==> src/rtl/alu_result_sel_pipe.sv <==
// One-hot ALU result select with a single registered valid/ready output stage.
// Optional illegal-select counter on err_cnt when ALU_SEL_ERRCNT_EN is defined.
module alu_result_sel_pipe #(
  parameter int WIDTH     = 16,
  parameter int NOPS      = 12,
  parameter int CLEAR_IDX = 11
) (
  input  logic                  clk,
  input  logic                  reset,
  input  logic [NOPS*WIDTH-1:0] op_res,
  input  logic [NOPS-1:0]       sel,
  input  logic                  in_valid,
  output logic                  in_ready,
  output logic [WIDTH-1:0]      res,
  output logic                  out_valid,
  input  logic                  out_ready,
  output logic                  zero,
  output logic                  neg,
  output logic                  op_err
`ifdef ALU_SEL_ERRCNT_EN
  ,
  output logic [7:0]            err_cnt
`endif
);

  logic             seen;
  logic             multi;
  logic             legal;
  logic [WIDTH-1:0] pick;
  logic [WIDTH-1:0] nxt;
  logic             accept;

  // Legality is decided before the mux output is used, so a
  // malformed select can never OR channels together.
  always_comb begin
    seen  = 1'b0;
    multi = 1'b0;
    pick  = '0;
    for (int i = 0; i < NOPS; i++) begin
      if (sel[i]) begin
        multi = multi | seen;
        seen  = 1'b1;
        if (i != CLEAR_IDX)
          pick = op_res[i*WIDTH +: WIDTH];
      end
    end
    legal = seen & ~multi;
    nxt   = legal ? pick : '0;
  end

  assign in_ready = !out_valid || out_ready;
  assign accept   = in_valid && in_ready;

  always_ff @(posedge clk or posedge reset) begin
    if (reset) begin
      res       <= '0;
      out_valid <= 1'b0;
      zero      <= 1'b0;
      neg       <= 1'b0;
      op_err    <= 1'b0;
    end else if (accept) begin
      res       <= nxt;
      out_valid <= 1'b1;
      zero      <= (nxt == '0);
      neg       <= nxt[WIDTH-1];
      op_err    <= ~legal;
    end else if (out_ready) begin
      out_valid <= 1'b0;
    end
  end

`ifdef ALU_SEL_ERRCNT_EN
  always_ff @(posedge clk or posedge reset) begin
    if (reset)
      err_cnt <= '0;
    else if (accept && !legal && err_cnt != 8'hFF)
      err_cnt <= err_cnt + 8'd1;
  end
`endif

endmodule

==> config.mk <==
export PLATFORM = asap7
export DESIGN_NAME = alu_result_sel_pipe
export DESIGN_NICKNAME = d
export VERILOG_FILES = /design/src/rtl/alu_result_sel_pipe.sv
export SDC_FILE = /design/constraint.sdc
export NUM_CORES = 1
export LEC_CHECK = 0
export BUFFER_PORTS_ARGS = -buffer_cell BUFx2_ASAP7_75t_R
export CAP_MARGIN = 10
export CORE_AREA = 1 1 9 13.1
export CORNER = TC
export CTS_BUF_LIST = BUFx4_ASAP7_75t_R
export DETAILED_ROUTE_END_ITERATION = 8
export DIE_AREA = 0 0 10 14.1
export GPL_ROUTABILITY_DRIVEN = 0
export HOLD_SLACK_MARGIN = 2.0
export PLACE_DENSITY = 0.8
export SYNTH_ARGS = -nofsm -noshare
export SYNTH_HDL_FRONTEND = slang
export SYNTH_SLANG_ARGS = --single-unit
==> constraint.sdc <==
# times in ps, capacitances in fF
create_clock -name clk -period 380 [get_ports clk]
set_input_delay 0 -clock clk [delete_from_list [all_inputs] [get_ports clk]]
set_output_delay 0 -clock clk [all_outputs]
set_load 2 [all_outputs]
Word-level counts from Yosys, hierarchy flattened
Index checks and enable logic that the tools add are counted.
{"block": "totals", "reg_bits": 20, "out_inout_bits": 21, "elab_cells": 60}
{"block": "op_classes", "n_mux": 37, "bitwise": 13, "reduce_logical": 5}
{"cell": "$mux W16", "count": 12}
{"cell": "$mux W1", "count": 25}
{"cell": "$logic_not A16 Y1", "count": 1}
{"cell": "$or A1 B1 Y1", "count": 10}
{"cell": "$not A1 Y1", "count": 2}
{"cell": "$reduce_bool A2 Y1", "count": 1}
{"cell": "$and A1 B1 Y1", "count": 1}
{"cell": "$logic_and A1 B1 Y1", "count": 1}
{"cell": "$logic_not A1 Y1", "count": 1}
{"cell": "$logic_or A1 B1 Y1", "count": 1}

Depth between registers and ports, before layout
Gate-level depths: netlist (run 1).
{"block": "depth", "word_depth": 26, "mapped_depth": 11, "ltp_nobuf": 9}

Worst setup path after synthesis (run 1)
OpenSTA, ideal clock, no wires.
{"block": "synth_timing", "path_type": "in2reg", "start": "input port sel[1]", "end": "register zero", "arrival_ps": 274.1, "t_required_ps": 358.1, "setup_slack_ps": 84.0, "stages": 11, "path_cell_list": "BUFx6f -> INVx3 -> AND2x4 -> BUFx4f -> AO221x1 -> OA211x2 -> OA211x2 -> OA33x2 -> AOI22x1 -> AND5x1 -> AO32x1"}
{"block": "synth_via", "elab_chain_len": 25, "word_cells_on_any_way": 46, "cone_classes": "mux: 33; bitwise: 12; reduce/logical: 1"}
{"item": "start: declaration", "line_no": "11", "source": "input logic [NOPS-1:0] sel,"}
{"item": "$mux W1", "line_no": "40", "source": "if (sel[i]) begin"}
{"item": "$or A1 B1 Y1", "line_no": "41", "source": "multi = multi | seen;"}
{"item": "$mux W1", "line_no": "40"}
{"item": "$or A1 B1 Y1", "line_no": "41"}
{"item": "$mux W1", "line_no": "40"}
{"item": "$or A1 B1 Y1", "line_no": "41"}
{"item": "$mux W1", "line_no": "40"}
{"item": "$or A1 B1 Y1", "line_no": "41"}
{"item": "(+9 left out)"}
{"item": "$or A1 B1 Y1", "line_no": "41"}
{"item": "$mux W1", "line_no": "40"}
{"item": "$or A1 B1 Y1", "line_no": "41"}
{"item": "$mux W1", "line_no": "40"}
{"item": "$not A1 Y1", "line_no": "47", "source": "legal = seen & ~multi;"}
{"item": "$and A1 B1 Y1", "line_no": "47"}
{"item": "$mux W16 (*)", "line_no": "48", "source": "nxt = legal ? pick : '0;"}
{"item": "$logic_not A16 Y1 (*)", "line_no": "64", "source": "zero <= (nxt == '0);"}
{"item": "end signal: assignment", "line_no": "64"}
{"item": "end: declaration", "line_no": "17", "source": "output logic zero,"}
Every way passes the cells marked *; elsewhere a longest branch is shown, timed or not.
A chain may end at the register's enable or synchronous reset.

Worst setup path in the final report (run 1)
{"block": "layout_timing", "start": "input port sel[6]", "end": "register zero"}
{"block": "layout_via", "elab_chain_len": 15, "word_cells_on_any_way": 26, "cone_classes": "mux: 18; bitwise: 7; reduce/logical: 1"}
{"item": "$mux W1", "line_no": "40"}
{"item": "$or A1 B1 Y1", "line_no": "41"}
{"item": "$mux W1", "line_no": "40"}
{"item": "$or A1 B1 Y1", "line_no": "41"}
{"item": "$mux W1", "line_no": "40"}
{"item": "$or A1 B1 Y1", "line_no": "41"}
{"item": "$mux W1", "line_no": "40"}
{"item": "$or A1 B1 Y1", "line_no": "41"}
{"item": "$mux W1", "line_no": "40"}
{"item": "$or A1 B1 Y1", "line_no": "41"}
{"item": "$mux W1", "line_no": "40"}
{"item": "$not A1 Y1", "line_no": "47"}
{"item": "$and A1 B1 Y1", "line_no": "47"}
{"item": "$mux W16 (*)", "line_no": "48"}
{"item": "$logic_not A16 Y1 (*)", "line_no": "64"}
Marks and branches as above.

==> run metrics, run 1 <==
status=finished, final reports clean; vias=4757; M2 WL=404 µm; GR Overflow Total=0; first-pass GRT wire length=2210 µm; Max Cap Violations=0; Fin Setup TNS=0 ps; Clock transition at path regs=20 ps; Worst EP required=414 ps; Ports=229; crit path buf inv count=3; Commonest cells post-synth=AO21x1 (48), INVx1 (37), AO221x1 (36), NAND2x1 (31), OA21x2 (27); adder-cell area share of the yosys netlist=0; antenna cells=0; hold crit path type=input port to flip-flop; Clock Path Buffers=2; count of final setup violators=0; TritonRoute pass-1 iters=4; ANT nets after route=0; Static Leak=45.5 nW; Hold Vio Cnt, Final=0; RSZ-0062 raised after global routing=false; CP Capture Type=flip-flop; vias in the first global route=4839; Worst slew margin=0.535; critical path arrival=325 ps; critical path launch point=sel[6]; top post-synthesis cells by area=DFFASRHQNx1 (17%), AO221x1 (13%), AO21x1 (10%); CP peak stage delay=37 ps; post-synthesis compound-gate area fraction=0.526; Worst path top cell family by delay=compound AO/OA/AOI/OAI gates; # rows=44; VDD IR max=1420 µV; Yosys reg bits=19; Slowest cell on crit path=BUFx3; Fillers=534; most frequent cell after synthesis=AO21x1; XOR/XNOR Fraction of Synth Area=0.00778; Port Buffers=212; Setup Skew=1.85 ps; HP Start=op_res[149]; die area=141 µm²; cell count after synthesis=362; Distinct cells, synth=38; GRT Total Usage=0.122; worst reg2reg path startpoint=out_valid$_DFFE_PP0P_; fin worst setup slack=89.0 ps; PostCTS Resize Cnt=0; Final Max Slew Viols=0; Vias/cell=7.04; largest family of logic cells by synthesized area=compound AO/OA/AOI/OAI gates; Max FO, Critical Path=16; worst path cell trace=BUFx2 > INVx1 > BUFx3 > OAI21x1 > AO221x1 > AO21x1 > AO21x2 > AO22x2 > AND2x2 > AND5x1 > AO32x1; CP Class=input port to flip-flop; drt wl/cell=2.11 µm; share of layout cells above drive strength 1=0.560; drt total wl=1430 µm; Post-DP HPWL=1260 µm; simple-gate area share of the yosys netlist=0.189; minimum clock period=291 ps; DP Worst Slack=33.2 ps; yosys warns=1; f_max=3440 MHz; clock tree from TritonCTS=built; Slew @ Worst Pin=149 ps; sequential-to-total area share from yosys stat=0.175; DR iter-0 viols=120; power density over cell area=3710 nW/µm²; Most used DFF post-synth=DFFASRHQNx1; TritonCTS buffer count=3; clk root buf=BUFx4; Skew-Pair Late Insertion Delay=51 ps; Die H=14.1 µm; drt drc=0; Area Overhead vs Synth=45.2%; Post-Syn Area=41.2 µm²; largest area contributor in the netlist=DFFASRHQNx1; largest net degree at the start of global routing=26; Startpoint Class=input port; Chip Width=10 µm; M4 wire len=192 µm; CTS sink cnt=19; Final nets=797; M3 WL post-DR=692 µm; Initial Utilization=0.437; Overall Power=0.000222 W; H-tree depth=1; core area=94.3 µm²; Mean Syn Cell Area=0.114 µm²; ratio of final minimum period to clock period=0.766; fraction of registers with async set/reset=1.00; Yosys top cell area share=0.175
==> worst paths after layout <==
kind | end | slack, ps | depth (start not counted)
hold reg to reg | op_err$_DFFE_PP0P_ | 57 | 1
setup reg to reg | res[11]$_DFFE_PP0P_ | 147 | 4
min in group asynchronous | res[4]$_DFFE_PP0P_ | 14 | 4
setup / recovery | zero$_DFFE_PP0P_ | 89 | 11
max in group asynchronous | res[6]$_DFFE_PP0P_ | 337 | 4
hold / removal | res[5]$_DFFE_PP0P_ | 2 | 5
==> layer usage <==
metal	vias up	track usage	share of wire
M1	1812	-	-
M2	2433	0.217	0.28
M3	382	0.259	0.48
M4	130	0.0504	0.13
M5	0	0.0642	0.098
M6	0	0	0
M7	-	0	0
==> state kept, by name, summed over array words and instances, names as in the netlist <==
signal,cells
res,16
op_err,1
out_valid,1
zero,1
==> through the flow <==
step	hold slack (ps)	instance area, µm²	util	cells
after floorplan	3.17	42.0	-	380
after global placement	25.6	58.7	0.622	662
after detailed placement	26.3	58.7	0.622	662
after CTS	2.03	59.8	0.634	676
after global routing	2.51	59.8	0.634	676
final	2.45	59.8	0.634	676
==> tightest hold or removal path, cell delays in order <==
cell and delay, ps:
BUFx2 15, INVx1 7, AO222x2 25, NAND2x1 8, OA21x2 15
==> report_power, final <==
group          total (W)  internal, W  switching [W]
sequential     0.0000538    0.0000516     0.00000215
combinational   0.000131    0.0000718      0.0000594
clock          0.0000367    0.0000189      0.0000178
==> repair_timing <==
action,in CTS,in global routing
setup buffers,0,0
hold buffers,10,0
hold endpoints to repair,26,0
==> final cells by class <==
type	count	area (µm²)	area share
Inverter	38	1.69	0.0283
Timing Repair Buffer	235	17.3	0.290
Sequential cell	19	7.20	0.120
Clock buffer	4	0.408	0.00683
Multi-Input combinational cell	273	29.8	0.498
Tap cell	88	2.57	0.0429
Tie cell	19	0.831	0.0139
==> cells by family after synthesis <==
kind of cell | Yosys count
AOI/OAI and AO/OA | 184
xor gates and xnor gates | 2
buffers and inverters | 69
DFF | 19
other | 1
and+or+nand+nor | 87
==> layout by cell type (no fill, tap or decap), types with 3 or more instances in the layout <==
cell         synthesis  final
BUFx4                0      4
INVx1               37     37
NOR2x1               4      4
AOI21x1              8      8
AND2x2              13     13
AO221x1             36     36
OA22x2              10     10
AO21x1              48     48
OA211x2             22     22
OR3x1                9      9
TIEHIx1              1     19
AND3x1              15     15
NAND2x1             31     31
DFFASRHQNx1         19     19
BUFx2               26    222
AOI211x1             3      3
BUFx3                2     13
OA21x2              27     27
OR2x2                8      8
OAI21x1             11     11
AO32x1               6      6
Note: power is estimated with default switching activity, not from simulation.
==> run 2: changes to the inputs <==
ABC_AREA = 1   (was default)
CORE_AREA = 1 1 10.1 14.8   (was 1 1 9 13.1)
DIE_AREA = 0 0 11.1 15.8   (was 0 0 10 14.1)
PLACE_DENSITY = 0.76   (was 0.8)
clock period = 260 ps   (was 380 ps; I/O delays follow)
==> run metrics, run 2 <==
Slew @ Worst Pin=151 ps; Distinct cells, synth=34; Clock Path Buffers=2; Static Leak=57.6 nW; VDD IR max=2130 µV; Clock transition at path regs=20 ps; Die H=15.8 µm; first-pass GRT wire length=2480 µm; Overall Power=0.000348 W; Area Overhead vs Synth=42.6%; status=finished, final reports clean; drt drc=0; Fillers=692; TritonCTS buffer count=3; Worst EP required=294 ps; Commonest cells post-synth=AOI21x1 (94), INVx1 (80), OAI21x1 (49), AO21x1 (37), NAND2x1 (34); power density over cell area=4690 nW/µm²; Max Cap Violations=0; CP peak stage delay=27 ps; drt wl/cell=1.90 µm; Most used DFF post-synth=DFFASRHQNx1; Final Max Slew Viols=0; vias=5201; Slowest cell on crit path=NAND3x2; Final nets=946; Reg with most FFs=res; CTS sink cnt=19; largest area contributor in the netlist=AOI21x1; WHS=6.85 ps; critical path arrival=283 ps; worst path cell trace=BUFx3 > NOR3x2 > NAND3x2 > NOR2x2 > NAND2x2 > OAI21x1 > AOI21x1 > BUFx6f > NOR3x2 > OAI21x1 > NAND2x1 > NOR2x1 > NAND3x1 > OAI21x1 > BUFx2; Mean Syn Cell Area=0.109 µm²; Chip Width=11.1 µm; minimum clock period=250 ps; TritonRoute pass-1 iters=3; CP Class=input port to flip-flop; count of final setup violators=0; Yosys top cell area share=0.211; Startpoint Class=input port; # rows=50; core area=122 µm²; fraction of registers with async set/reset=1.00; sequential-to-total area share from yosys stat=0.138; share of layout cells above drive strength 1=0.452; max reg flops=16; most frequent cells in the layout=BUFx2 (226), AOI21x1 (94), INVx1 (80); GR Overflow Total=0; drt total wl=1590 µm; Post-Syn Area=52.0 µm²; CP Capture Type=flip-flop; Setup Skew=1.83 ps; clock tree from TritonCTS=built; H-tree depth=1; Max FO, Critical Path=5; cell count after synthesis=476; clk root buf=BUFx4; Ports=229; top post-synthesis cells by area=AOI21x1 (21%), DFFASRHQNx1 (14%), OAI21x1 (11%); crit path buf inv count=3; RSZ-0062 raised after global routing=false; GRT Total Usage=0.110; Skew-Pair Late Insertion Delay=50 ps; ANT nets after route=0; largest net degree at the start of global routing=26; vias in the first global route=5264; hold crit path type=input port to flip-flop; Placed Cells=812; Initial Utilization=0.425; Yosys reg bits=19; commonest non-fill, non-tap cell in the layout=BUFx2; Post-DP HPWL=1450 µm; most frequent cell after synthesis=AOI21x1; die area=175 µm²; f_max=4010 MHz; DR iter-0 viols=76; Worst path top cell family by delay=simple AND/OR/NAND/NOR gates; antenna cells=0; CP most frequent cell=OAI21x1; ratio of final minimum period to clock period=0.960; Worst slew margin=0.527; Port Buffers=212; Post-Layout Cell Count=837; Hold Vio Cnt, Final=0; Vias/cell=6.21; yosys warns=1
## run 2: changes by cell type after synthesis, moves of 8 or more
cell and delta:
OA211x2 -22, OA22x2 -10, AND2x2 -10, OAI21x1 +38, AOI22x1 +9, AO221x1 -35
AO22x1 +12, AOI21x1 +86, NOR2x1 +25, OR3x1 -8, AO21x1 -11, INVx1 +43
## run 2: metal layers
layer	GRT usage	wire [µm]	share of wire
M7	0	0	0
M6	0	0	0
M5	0.0452	123	0.077
M4	0.0582	227	0.14
M3	0.238	785	0.49
M2	0.193	453	0.28
## run 2: metrics by stage
step                area [µm²]  setup TNS [ps]  utilization  worst slack, ps
floorplan                 52.8               0            -             3.31
global placement          72.0            -124        0.588            -25.2
detailed placement        72.0            -202        0.588            -32.3
CTS                       73.6               0        0.601             7.62
global route              74.2               0        0.606            0.783
finish                    74.2               0        0.606             10.5
## run 2: final timing paths
path / from / endpoint / slack (ps) / cells after the start
max: sel[0] / zero$_DFFE_PP0P_ / 10 / 15
min: op_res[156] / res[12]$_DFFE_PP0P_ / 7 / 6
max reg2reg: out_valid$_DFFE_PP0P_ / res[13]$_DFFE_PP0P_ / 41 / 7
min reg2reg: op_err$_DFFE_PP0P_ / op_err$_DFFE_PP0P_ / 57 / 1
max in group asynchronous: reset / res[6]$_DFFE_PP0P_ / 215 / 4
min in group asynchronous: reset / res[13]$_DFFE_PP0P_ / 15 / 4
## run 2: power by group
part | leakage (nW) | internal [W] | total (W) | switching, W
Combinational | 54.2 | 0.000108 | 0.000232 | 0.000123
Clock | 0.477 | 0.0000277 | 0.0000521 | 0.0000245
Sequential | 2.88 | 0.0000617 | 0.0000647 | 0.00000296
Total | 57.6 | 0.000198 | 0.000348 | 0.000150
## run 2: logic make-up (layout without fill, tap and decap cells)
group,count (synthesis),in the layout,share of synthesized area
fa+ha+maj,2,2,0.00504
other cells,1,19,0.000841
compound gates,236,236,0.511
simple gates,97,98,0.201
xor+xnor,1,1,0.00308
buf+inv,120,362,0.141
flops,19,19,0.138
## run 2: worst register-to-register path: stages (launching register included)
cell and delay (ps):
DFFASRHQNx1 57, INVx1 16, NAND2x1 21, AND2x2 27, INVx2 11, BUFx3 34, NOR2x1 20, AO21x1 17
## run 2: area by class of cell
class | count | area, µm² | share of cell area
Inverter | 85 | 3.91 | 0.0526
Tap cell | 100 | 2.92 | 0.0393
Tie cell | 19 | 0.831 | 0.0112
Multi-Input combinational cell | 337 | 37.7 | 0.508
Sequential cell | 19 | 7.20 | 0.0970
Timing Repair Buffer | 273 | 21.3 | 0.287
Clock buffer | 4 | 0.408 | 0.00550
## run 2: timing repair
action	in CTS	in global routing
hold buffers	17	0
resized for setup	0	4
setup endpoints to repair	0	1
hold endpoints to repair	27	0
setup buffers	0	3
==> run 3: changes to the inputs <==
CORE_AREA = 1 1 12.2 12.4   (was 1 1 10.1 14.8)
DIE_AREA = 0 0 13.2 13.4   (was 0 0 11.1 15.8)
PLACE_DENSITY = 0.75   (was 0.76)
==> run metrics, run 3 (synthesized netlist as in run 2, its figures left out) <==
Storage cell area=7.20 µm²; largest net degree at the start of global routing=22; CTS sink cnt=19; minimum clock period=251 ps; Final Max Slew Viols=0; WHS=7.47 ps; power density over cell area=4720 nW/µm²; f_max=3990 MHz; Placed Cells=802; Hold Vio Cnt, Final=0; drt total wl=1570 µm; TritonRoute pass-1 iters=3; commonest non-fill, non-tap cell in the layout=BUFx2; Placed Area=72.1 µm²; hold crit path type=input port to flip-flop; GRT Total Usage=0.109; vias in the first global route=5220; core area=123 µm²; TritonCTS buffer count=3; flop2flop setup slack=20 ps; Max FO, Critical Path=5; max reg flops=16; Skew-Pair Late Insertion Delay=51 ps; post-route cell area=73.9 µm²; Initial Utilization=0.423; H-tree depth=1; CP Class=input port to flip-flop; ratio of final minimum period to clock period=0.965; Static Leak=58.0 nW; Clock transition at path regs=20 ps; Clock Path Buffers=2; Post-DP HPWL=1450 µm; ANT nets after route=0; hold path cells=6; die area=177 µm²; most frequent cells in the layout=BUFx2 (221), AOI21x1 (94), INVx1 (80); Port Buffers=212; # rows=41; Setup Skew=2.13 ps; status=finished, final reports clean; clk root buf=BUFx4; M2 WL=503 µm; multi-input combinational cell area=37.7 µm²; Post-Layout Cell Count=821; Fillers=673; Vias/cell=6.18; Final nets=948; VDD IR max=3430 µV; Fin Setup TNS=0 ps; Die H=13.4 µm; Slew @ Worst Pin=154 ps; vias=5074; GR Overflow Total=0; worst reg2reg path startpoint=out_valid$_DFFE_PP0P_; Max Cap Violations=0; reg2reg end=zero$_DFFE_PP0P_; share of layout cells above drive strength 1=0.453; Startpoint Class=input port; drt drc=0; Ports=229; critical path arrival=286 ps; first-pass GRT wire length=2490 µm; clock tree from TritonCTS=built; M4 wire len=261 µm; reg2reg path depth=8; drt wl/cell=1.91 µm; Min-Delay Endpoint=res[12]$_DFFE_PP0P_; HP Start=op_res[156]; Worst slew margin=0.520; Worst EP required=295 ps; antenna cells=0; M3 WL post-DR=689 µm; Reg with most FFs=res; Overall Power=0.000349 W; CP Capture Type=flip-flop; count of final setup violators=0; Chip Width=13.2 µm; DR iter-0 viols=66; Area Overhead vs Synth=42.0%
==> run 3: worst max path at each step <==
| stage | start | endpoint | slack [ps] |
|---|---|---|---|
| 4_1_cts | sel[0] | zero$_DFFE_PP0P_ | 12 |
| 3_5_place_dp | sel[0] | zero$_DFFE_PP0P_ | -30 |
| 6_report | sel[0] | zero$_DFFE_PP0P_ | 9 |
| 3_3_place_gp | sel[0] | zero$_DFFE_PP0P_ | -23 |
| 5_1_grt | sel[0] | zero$_DFFE_PP0P_ | -0.3 |
| 2_1_floorplan | sel[3] | zero$_DFFE_PP0P_ | 3 |
==> run 3: timing repair <==
item	4_1_cts	5_1_grt
endpoints found under the setup margin	0	1
setup buffers	0	2
resized for setup	0	4
hold buffers	12	0
endpoints found under the hold margin	24	0
==> run 3: critical path, cell delays in order <==
cell	delay (ps)
BUFx3	22
NOR3x2	21
NAND3x2	27
NOR2x2	21
NAND2x2	16
OAI21x1	14
AOI21x1	22
NOR3x1	39
OAI21x1	28
NAND2x1	13
NOR2x1	15
NAND3x1	12
OAI21x1	12
BUFx2	19
==> run 3: metal layers <==
layer | vias to the layer above | global-route usage | share of wire
M7 | - | 0 | 0
M6 | 0 | 0 | 0
M5 | 0 | 0.0440 | 0.070
M4 | 91 | 0.0650 | 0.17
M3 | 377 | 0.205 | 0.44
M2 | 2508 | 0.221 | 0.32
M1 | 2098 | - | -
==> run 3: per-stage QoR <==
stage                      util  setup WS [ps]
final                     0.600           9.23
after global routing      0.600         -0.250
after CTS                 0.596           12.0
after detailed placement  0.586          -29.6
after global placement    0.586          -23.5
after floorplan               -           3.31
==> run 3: area by class of cell <==
class	instances	area share
Multi-Input combinational cell	337	0.510
Timing Repair Buffer	275	0.291
Sequential cell	19	0.0975
Inverter	85	0.0529
Tap cell	82	0.0324
Tie cell	19	0.0112
Clock buffer	4	0.00552
==> run 3: power breakdown <==
| part | switching (W) | internal (W) |
|---|---|---|
| registers | 0.00000309 | 0.0000617 |
| logic | 0.000122 | 0.000109 |
| clock network | 0.0000249 | 0.0000277 |
| total | 0.000150 | 0.000198 |
